[src/rtl/btn_pkg.sv]
// Shared types and default constants for the push-button pulse generator.
package btn_pkg;

  typedef enum logic [1:0] {IDLE, PRESS_WAIT, HELD, RELEASE_WAIT} btn_state_t;

  localparam int unsigned DEF_STABLE_CYCLES = 4;
  localparam int unsigned DEF_REPEAT_DELAY  = 64;
  localparam int unsigned DEF_REPEAT_PERIOD = 16;

  function automatic int unsigned max_u(input int unsigned a, input int unsigned b);
    return (a > b) ? a : b;
  endfunction

endpackage

[src/rtl/btn_sync2.sv]
// Two-flop synchronizer bringing the raw button into the CLK domain.
module btn_sync2 (
  input  logic CLK,
  input  logic RESET,
  input  logic d,
  output logic q
);

  logic s1_q;

  always_ff @(posedge CLK) begin
    if (RESET) begin
      s1_q <= 1'b0;
      q    <= 1'b0;
    end else begin
      s1_q <= d;
      q    <= s1_q;
    end
  end

endmodule

[src/rtl/button_pulse_gen.sv]
// Debounces a push-button into a registered LEVEL and a one-cycle PULSE per press.
// Optional auto-repeat while held is built when AUTO_REPEAT_EN is defined.
module button_pulse_gen
  import btn_pkg::*;
#(
  parameter int unsigned STABLE_CYCLES = DEF_STABLE_CYCLES,
  parameter int unsigned REPEAT_DELAY  = DEF_REPEAT_DELAY,
  parameter int unsigned REPEAT_PERIOD = DEF_REPEAT_PERIOD
) (
  input  logic CLK,
  input  logic RESET,
  input  logic BTN_IN,
  output logic PULSE,
  output logic LEVEL
);

  localparam int unsigned CNT_W = $clog2(STABLE_CYCLES + 1);

  if (STABLE_CYCLES < 1 || REPEAT_DELAY < 1 || REPEAT_PERIOD < 1) begin : g_bad_param
    $error("button_pulse_gen: STABLE_CYCLES, REPEAT_DELAY and REPEAT_PERIOD must be >= 1");
  end

  btn_state_t       state_q, state_d;
  logic [CNT_W-1:0] cnt_q, cnt_d;
  logic             pulse_d, level_d;
  logic             s2;
  logic             rep_fire_c;

  btn_sync2 u_sync (
    .CLK   (CLK),
    .RESET (RESET),
    .d     (BTN_IN),
    .q     (s2)
  );

`ifdef AUTO_REPEAT_EN
  localparam int unsigned REP_W = $clog2(max_u(REPEAT_DELAY, REPEAT_PERIOD) + 1);

  logic [REP_W-1:0] rep_cnt_q, rep_cnt_d;
  logic             rep_first_q, rep_first_d;
  logic             press_accept_c, held_stay_c;

  assign press_accept_c = (state_q == PRESS_WAIT) && s2 && (cnt_q == CNT_W'(STABLE_CYCLES));
  assign held_stay_c    = (state_q == HELD) && s2;
  assign rep_fire_c     = held_stay_c &&
                          (rep_cnt_q == (rep_first_q ? REP_W'(REPEAT_DELAY) : REP_W'(REPEAT_PERIOD)));

  // rep_cnt counts HELD cycles, the press-pulse cycle being 1; cleared whenever HELD is left.
  always_comb begin
    rep_cnt_d   = '0;
    rep_first_d = 1'b1;
    if (press_accept_c) begin
      rep_cnt_d = REP_W'(1);
    end else if (held_stay_c) begin
      rep_first_d = rep_first_q;
      if (rep_fire_c) begin
        rep_cnt_d   = REP_W'(1);
        rep_first_d = 1'b0;
      end else begin
        rep_cnt_d = rep_cnt_q + REP_W'(1);
      end
    end
  end

  always_ff @(posedge CLK) begin
    if (RESET) begin
      rep_cnt_q   <= '0;
      rep_first_q <= 1'b1;
    end else begin
      rep_cnt_q   <= rep_cnt_d;
      rep_first_q <= rep_first_d;
    end
  end
`else
  assign rep_fire_c = 1'b0;
`endif

  always_comb begin
    state_d = state_q;
    cnt_d   = cnt_q;
    pulse_d = 1'b0;
    level_d = LEVEL;
    case (state_q)
      IDLE: begin
        if (s2) begin
          state_d = PRESS_WAIT;
          cnt_d   = CNT_W'(1);
        end
      end
      PRESS_WAIT: begin
        if (!s2) begin
          state_d = IDLE;
          cnt_d   = '0;
        end else if (cnt_q == CNT_W'(STABLE_CYCLES)) begin
          state_d = HELD;
          pulse_d = 1'b1;
          level_d = 1'b1;
          cnt_d   = '0;
        end else begin
          cnt_d = cnt_q + CNT_W'(1);
        end
      end
      HELD: begin
        if (!s2) begin
          state_d = RELEASE_WAIT;
          cnt_d   = CNT_W'(1);
        end else begin
          pulse_d = rep_fire_c;
        end
      end
      RELEASE_WAIT: begin
        // A return to 1 is release bounce: back to HELD without a new pulse.
        if (s2) begin
          state_d = HELD;
          cnt_d   = '0;
        end else if (cnt_q == CNT_W'(STABLE_CYCLES)) begin
          state_d = IDLE;
          level_d = 1'b0;
          cnt_d   = '0;
        end else begin
          cnt_d = cnt_q + CNT_W'(1);
        end
      end
      default: begin
        state_d = IDLE;
        cnt_d   = '0;
        level_d = 1'b0;
      end
    endcase
  end

  always_ff @(posedge CLK) begin
    if (RESET) begin
      state_q <= IDLE;
      cnt_q   <= '0;
      PULSE   <= 1'b0;
      LEVEL   <= 1'b0;
    end else begin
      state_q <= state_d;
      cnt_q   <= cnt_d;
      PULSE   <= pulse_d;
      LEVEL   <= level_d;
    end
  end

endmodule

[config.mk]
export PLATFORM = asap7
export DESIGN_NAME = button_pulse_gen
export DESIGN_NICKNAME = d
export VERILOG_FILES = /design/src/rtl/btn_pkg.sv /design/src/rtl/btn_sync2.sv /design/src/rtl/button_pulse_gen.sv
export SDC_FILE = /design/constraint.sdc
export NUM_CORES = 1
export LEC_CHECK = 0
export ABC_AREA = 0
export BUFFER_PORTS_ARGS = -buffer_cell BUFx2_ASAP7_75t_R
export CAP_MARGIN = 20
export CORE_UTILIZATION = 25
export CORNER = BC
export CTS_CLUSTER_DIAMETER = 30
export CTS_CLUSTER_SIZE = 30
export DETAILED_ROUTE_END_ITERATION = 10
export PLACE_DENSITY = 0.44
export RECOVER_POWER = 100
export SYNTH_ARGS = -nofsm -noshare
export SYNTH_HDL_FRONTEND = slang
export SYNTH_SLANG_ARGS = --single-unit
[constraint.sdc]
# times in ps, capacitances in fF
create_clock -name CLK -period 143 [get_ports CLK]
set_clock_uncertainty 5 [all_clocks]
set_input_delay 28.6 -clock CLK [delete_from_list [all_inputs] [get_ports CLK]]
set_output_delay 28.6 -clock CLK [all_outputs]
set_load 1 [all_outputs]
==> results of run 1 <==
sequential cells by signal, summed over array words and instances (netlist names):
signal and flops:
LEVEL 1, PULSE 1, cnt_q 3, state_q 2, u_sync.q 1, u_sync.s1_q 1
area by class of cell:
| class | count | area (um^2) |
|---|---|---|
| timing repair buffer | 8 | 0.642 |
| fill | 107 | 14.3 |
| sequential | 9 | 2.62 |
| clock buffer | 4 | 0.292 |
| tap | 34 | 0.991 |
| multi-input combinational | 27 | 3.08 |
| inverter | 9 | 0.394 |
power by group through the flow:
| stage | combinational [mW] | sequential [mW] | clock [mW] |
|---|---|---|---|
| 2_1_floorplan | 0.00840 | 0.102 | 0 |
| 3_3_place_gp | 0.0122 | 0.102 | 0 |
| 3_5_place_dp | 0.0119 | 0.102 | 0 |
| 4_1_cts | 0.0120 | 0.0990 | 0.0715 |
| 5_1_grt | 0.0126 | 0.0991 | 0.0749 |
| 6_report | 0.0120 | 0.0990 | 0.0697 |
routing by layer:
metal	GRT usage (%)	routed length [um]
M5	0.781	1
M6	0	0
M3	4.65	43
M7	0	0
M4	2.46	9
M2	5.44	38
kinds of logic (layout without fill, tap and decap cells):
group	count (synthesis)	in the layout
XOR/XNOR	3	3
flip-flops	9	9
AO/OA/AOI/OAI	7	7
AND/OR/NAND/NOR	17	17
buffers and inverters	9	21
worst register-to-register path: cells and delay by family, from the launching register on:
family	cells	stage delay (ps)
compound gates	1	22
xor+xnor	1	28
flops	1	51
simple gates	1	26
stage by stage:
| stage | area (um^2) | util, % | power [mW] | std cells | setup WS, ps |
|---|---|---|---|---|---|
| 6_report | 8.02 | 35.9 | 0.181 | 91 | 5.24 |
| 5_1_grt | 8.02 | 35.9 | 0.187 | 91 | 2.21 |
| 4_1_cts | 8.02 | 35.9 | 0.183 | 91 | 5.47 |
| 3_5_place_dp | 7.73 | 34.6 | 0.114 | 87 | 0.911 |
| 3_3_place_gp | 7.73 | 34.6 | 0.114 | 87 | 2.08 |
| 2_1_floorplan | 6.09 | - | 0.111 | 45 | 4.34 |
synthesized netlist by cell type (all sizes together), types with 2 or more instances:
master / number / area share, %
AND3: 3 / 4.3
AND2: 2 / 2.9
OA21: 2 / 3.3
AND4: 4 / 6.9
OR3: 2 / 2.9
OR4: 3 / 5.3
INV: 9 / 6.5
XNOR2: 2 / 5.5
DFFHQN: 9 / 43
worst max path at each step:
stage	endpoint	slack, ps	from
CTS	cnt_q[1]	5	u_sync.q
detailed placement	cnt_q[1]	0.9	u_sync.q
finish	cnt_q[1]	5	u_sync.q
floorplan	cnt_q[1]	4	u_sync.q
global placement	cnt_q[1]	2	u_sync.q
global route	cnt_q[1]	2	u_sync.q
==> impl_metrics.yaml, run 1 <==
timing:
  final_hold_viol_count: 0
  rsz0062_at_grt: "no"
  tightestPinTransition_ps: 42.2
  setup_tns_ps: 0
  maxSlewViolCount: 0
  slew_headroom_pct: 86.8
  fin_crit_ps: 138
  fin_crit_sh_pct: 96.3
  fin_hold_ws_ps: 5.67
  max_clock_freq_mhz: 7260
  finalSetupViolCount: 0
clock_tree:
  clk_latency_ps: 28
  cts_buffer_depth: 2
  cts.clk_slew.worst_paths_ps: 12
  numCtsBuffers: 3
  cts_sinks: 9
  clock-root-buffer: "BUFx2"
  htree_levels: 1
  cts_hold_buf: 0
  cts_resized: 0
  cts_tree: "built"
  cts_setup_buffers: 0
setup_path:
  r2r-start: "u_sync.q"
  path_cells: "XOR2x1, AND4x1, OA31x2"
  crit_slowest_cell: "DFFHQNx1"
  cp_num_cells: 3
  crit_type: "flop to flop"
  rr_endpoint: "cnt_q[1]"
  rrSetupSlack_ps: 5
  path_buf_inv: 0
  worstPathArrival_ps: 154
  cp_data_required_time_ps: 159
  cp-start-kind: "flop"
  crit_fanout: 5
  critPathMaxStageDelay_ps: 51
  cp-end-kind: "flop"
  reg2reg_depth: 3
  crit_family: "flip-flops"
route:
  vias_per_cell: 4.67
  ant_nets: 0
  wl_per_cell_um: 1.02
  initialDrtViolationCount: 0
  wl_um: 93
  drc: 0
  num_vias: 425
  dr.pass1.iters: 1
floorplan:
  die_y_um: 6.94
  die_area_um2: 48.1
  die-width_um: 6.94
  initial_core_util_pct: 27.3
  boundaryPins: 5
  rows: 17
  core_um2: 22.3
logic_synthesis:
  synth-simple-area-share_pct: 26.6
  ys_ff_latch: 9
  synth_nets: 48
  syn_inst: 45
  synth_area_per_cell_um2: 0.135
  synth_area_um2: 6.09
  synth_comb_area_leader: "simple AND/OR/NAND/NOR gates"
  netlist-cell-type-count: 21
  synth_fa_ha_area_share_pct: 0
  ys_warn_count: 1
  synth_flop_cell: "DFFHQNx1"
  synth-compound-area-share_pct: 15.6
  synth_async_sr_flop_share_pct: 0
  synth-xor-area-share_pct: 8.37
  ys_seq_area_share_pct: 43.1
global_routing:
  grt.overflow.total: 0
  grt_max_degree: 7
  grt_pass1_wl_um: 157
  grt_pass1_vias: 357
  grt_usage_pct: 2.69
flow_run:
  maxCapViolations: 0
worst_hold_path:
  hold_depth: 2
  hold_class: "input port to flop"
  worstHoldStart: "RESET"
  hold_end: "u_sync.q"
placed_design:
  io_buffer_count: 4
  hpwl_um: 72.6
  gp_congestion: 0.486
power_and_ir_drop:
  p_sw_mw: 0.0411
  p_per_area_nw_per_um2: 22500
  p_sw_share_pct: 22.7
  p_int_mw: 0.140
  pwr-share-comb_pct: 6.7
  vdd_drop_max_mv: 4.36
  clockPowerShare_pct: 38.5
  leakage_nw: 4.75
  pwr-share-seq_pct: 54.8
final_layout:
  fin_nets: 61
  antenna_cells: 0
  area_growth_syn_to_layout_pct: 31.6
  drive_above_1_share_pct: 38.6
  final_cell_mix: "9 x DFFHQNx1, 9 x INVx1, 8 x BUFx2, 4 x BUFx3"
run_status:
  status: "finished, final reports clean"
Power figures use the tool's default switching activity.
==> inputs of run 2 (changes only) <==
Settings changed: CORE_MARGIN set to 1.5.
==> impl_metrics.yaml, run 2 (synthesis results as in run 1) <==
power_and_ir_drop:
  vdd_drop_max_mv: 8.04
  p_per_area_nw_per_um2: 22800
  finalPower_mw: 0.183
  leakage_nw: 4.67
setup_path:
  crit_slowest_cell: "DFFHQNx1"
  cp-start-kind: "flop"
  critPathMaxStageDelay_ps: 49
  rrSetupSlack_ps: 8
  crit_fanout: 5
  path_cells: "XOR2x1, AND4x1, OA31x2"
  cp-end-kind: "flop"
  r2r-start: "state_q[1]"
  cp_data_required_time_ps: 159
  worstPathArrival_ps: 152
  reg2reg_depth: 3
  rr_endpoint: "cnt_q[1]"
  crit_type: "flop to flop"
route:
  dr.pass1.iters: 3
  num_vias: 395
  vias_per_cell: 4.34
  wl_per_cell_um: 1.09
  ant_nets: 0
  wl_um: 99
  drc: 0
  initialDrtViolationCount: 11
placed_design:
  dp_slack_ps: 3.26
  hpwl_um: 77.9
  place_inst: 87
  gp_congestion: 0.495
  io_buffer_count: 4
final_layout:
  fill_cells: 110
  area_growth_syn_to_layout_pct: 31.3
  multiInputGateArea_um2: 3.08
  seqCellArea_um2: 2.62
  final_cell_mix: "9 x DFFHQNx1, 9 x INVx1, 9 x BUFx2"
  reg_top3: "cnt_q x3, state_q x2"
  regMostFlops: "cnt_q"
  finalNonFillerCells: 91
  antenna_cells: 0
  fin_nets: 61
  largest_reg_flops: 3
  drive_above_1_share_pct: 38.6
global_routing:
  grt_pass1_wl_um: 168
  grt.overflow.total: 0
  grt_max_degree: 7
  grt_pass1_vias: 409
  grt_usage_pct: 2.28
clock_tree:
  clk_latency_ps: 29
  cts_hold_buf: 0
  htree_levels: 1
  numCtsBuffers: 3
  cts.clk_slew.worst_paths_ps: 14
  cts_tree: "built"
  cts_setup_buffers: 0
  cts_resized: 0
  cts_sinks: 9
  cts_buffer_depth: 2
  clock-root-buffer: "BUFx2"
worst_hold_path:
  hold_depth: 2
  hold_class: "input port to flop"
  hold_end: "u_sync.q"
  worstHoldStart: "RESET"
timing:
  rsz0062_at_grt: "no"
  maxSlewViolCount: 0
  slew_headroom_pct: 87.2
  final_hold_viol_count: 0
  tightestPinTransition_ps: 40.8
  setup_ws_ps: 7.74
  max_clock_freq_mhz: 7390
  fin_hold_ws_ps: 5.49
  finalSetupViolCount: 0
  fin_crit_ps: 135
  setup_tns_ps: 0
  fin_crit_sh_pct: 94.6
floorplan:
  initial_core_util_pct: 27.0
  core_um2: 22.6
  rows: 17
  die-width_um: 7.94
  boundaryPins: 5
  die_area_um2: 63.0
  die_y_um: 7.94
flow_run:
  maxCapViolations: 0
run_status:
  status: "finished, final reports clean"
## run 2: cell types whose count changed in the layout (fill, tap and decap cells not counted)
cell   before  now
BUFx3       4    3
BUFx2       8    9
## run 2: power breakdown
part,leakage [nW],internal (mW),switching (mW)
Sequential,1.47,0.0968,0.00216
Clock,0.174,0.0370,0.0340
Combinational,3.02,0.00614,0.00644
## run 2: worst max path at each step
stage	startpoint	endpoint	cells after the start
finish	state_q[1]	cnt_q[1]	3
global route	state_q[1]	cnt_q[1]	3
CTS	u_sync.q	cnt_q[1]	3
detailed placement	u_sync.q	cnt_q[1]	3
global placement	u_sync.q	cnt_q[1]	3
floorplan	u_sync.q	cnt_q[1]	3
## run 2: final cells by class
class	instances	share of cell area, %
multi-input combinational	27	38.4
tap	34	12.4
inverter	9	4.92
timing repair buffer	8	7.83
sequential	9	32.8
clock buffer	4	3.64
## run 2: routing by layer
metal | GRT usage, % | vias to the layer above | wire length [um]
M1 | - | 177 | -
M2 | 4.23 | 200 | 42
M3 | 3.98 | 13 | 44
M4 | 1.98 | 5 | 8
M5 | 1.11 | 0 | 3
M6 | 0 | 0 | 0
M7 | 0 | - | 0
## run 2: per-stage QoR
stage	instance area [um^2]	utilization (%)
floorplan	6.09	-
global placement	7.73	34.3
detailed placement	7.73	34.3
CTS	8.02	35.6
global route	8.00	35.5
finish	8.00	35.5
## run 2: worst max-delay path: cells and delay by family, from the launching register on
kind | cells | cell delay, ps
compound gates | 1 | 22
xor+xnor | 1 | 26
flops | 1 | 49
simple gates | 1 | 25
==> inputs of run 3 (changes only) <==
Settings changed: CORE_AREA set to 1.5 1.5 5.6 5.8, CORE_MARGIN 1.5 to unset, CORE_UTILIZATION 25 to unset, DIE_AREA set to 0 0 7.1 7.3, PLACE_DENSITY 0.44 to 0.59.
==> impl_metrics.yaml, run 3 (synthesis results as in run 1) <==
final_layout:
  fin_nets: 59
  antenna_cells: 0
  final_cell_mix: "9 x DFFHQNx1, 9 x INVx1, 8 x BUFx2, 3 x AND4x1, 3 x AND3x1"
  reg_top3: "cnt_q x3, state_q x2"
  drive_above_1_share_pct: 36.4
  area_growth_syn_to_layout_pct: 26.8
  postLayoutCellArea_um2: 7.73
  regMostFlops: "cnt_q"
  largest_reg_flops: 3
  fill_cells: 88
clock_tree:
  clock-root-buffer: "BUFx2"
  cts_hold_buf: 0
  htree_levels: 1
  cts_setup_buffers: 0
  clk_latency_ps: 28
  numCtsBuffers: 3
  cts_tree: "built"
  cts_resized: 0
  cts.clk_slew.worst_paths_ps: 13
  cts_buffer_depth: 2
  cts_sinks: 9
route:
  num_vias: 416
  initialDrtViolationCount: 2
  dr.pass1.iters: 2
  vias_per_cell: 4.89
  wl_um: 91
  ant_nets: 0
  wl_per_cell_um: 1.07
  drc: 0
placed_design:
  io_buffer_count: 4
  hpwl_um: 72.1
  place_area_um2: 7.44
  gp_congestion: 0.490
setup_path:
  crit_slowest_cell: "DFFHQNx1"
  crit_fanout: 5
  rrSetupSlack_ps: 4
  worstPathArrival_ps: 156
  cp_data_required_time_ps: 160
  r2r-start: "state_q[1]"
  critPathMaxStageDelay_ps: 52
  path_cells: "XOR2x1, AND4x1, OA31x2"
  rr_endpoint: "cnt_q[1]"
  cp-end-kind: "flop"
  crit_type: "flop to flop"
  crit_family: "flip-flops"
  path_buf_inv: 0
  cp-start-kind: "flop"
  reg2reg_depth: 3
timing:
  slew_headroom_pct: 87.1
  maxSlewViolCount: 0
  fin_crit_ps: 139
  max_clock_freq_mhz: 7190
  rsz0062_at_grt: "no"
  final_hold_viol_count: 0
  fin_hold_ws_ps: 5.87
  tightestPinTransition_ps: 41.3
  finalSetupViolCount: 0
  setup_tns_ps: 0
  fin_crit_sh_pct: 97.3
global_routing:
  grt_pass1_vias: 374
  grt_usage_pct: 2.55
  grt.overflow.total: 0
  grt_pass1_wl_um: 152
  grt_max_degree: 7
floorplan:
  core_um2: 16.4
  initial_core_util_pct: 37.2
  die_y_um: 7.30
  rows: 15
  boundaryPins: 5
  die_area_um2: 51.8
  die-width_um: 7.10
power_and_ir_drop:
  vdd_drop_max_mv: 3.36
  p_per_area_nw_per_um2: 23500
  leakage_nw: 4.44
worst_hold_path:
  hold_class: "input port to flop"
  hold_end: "u_sync.q"
  hold_depth: 2
  worstHoldStart: "RESET"
flow_run:
  maxCapViolations: 0
run_status:
  status: "finished, final reports clean"
-- run 3: cell types whose count changed in the layout (fill, tap and decap cells not counted) --
| cell | change |
|---|---|
| BUFx2 | -1 |
| BUFx3 | -1 |
-- run 3: layout make-up --
type	count	area (um^2)	share of cell area, %
multi-input cells	27	3.08	39.8
well taps	30	0.875	11.3
repair buffers	6	0.467	6.04
clock buffers	4	0.292	3.77
inverters	9	0.394	5.09
flip-flops and latches	9	2.62	34.0
-- run 3: through the flow --
step	total power, mW	worst slack (ps)	std cells	util [%]
2_1_floorplan	0.111	4.34	45	-
3_3_place_gp	0.114	1.80	81	45.3
3_5_place_dp	0.114	0.249	81	45.3
4_1_cts	0.183	4.87	85	47.1
5_1_grt	0.187	1.55	85	47.1
6_report	0.182	3.83	85	47.1
-- run 3: report_power, final --
| group | switching, mW | total (mW) | internal [mW] |
|---|---|---|---|
| logic | 0.00612 | 0.0119 | 0.00580 |
| registers | 0.00224 | 0.0991 | 0.0968 |
| clock network | 0.0338 | 0.0708 | 0.0370 |
-- run 3: layer usage --
layer	GRT usage (%)	wire length (um)
M7	0	0
M6	0	0
M4	1.54	10
M2	4.71	36
M3	4.10	38
M5	2.46	5
-- run 3: worst max path at each step --
stage	start	endpoint	slack (ps)	cells after the start
2_1_floorplan	u_sync.q	cnt_q[1]	4	3
3_5_place_dp	state_q[1]	cnt_q[1]	0.2	3
3_3_place_gp	u_sync.q	cnt_q[1]	2	3
4_1_cts	state_q[1]	cnt_q[1]	5	3
6_report	state_q[1]	cnt_q[1]	4	3
5_1_grt	state_q[1]	cnt_q[1]	2	3
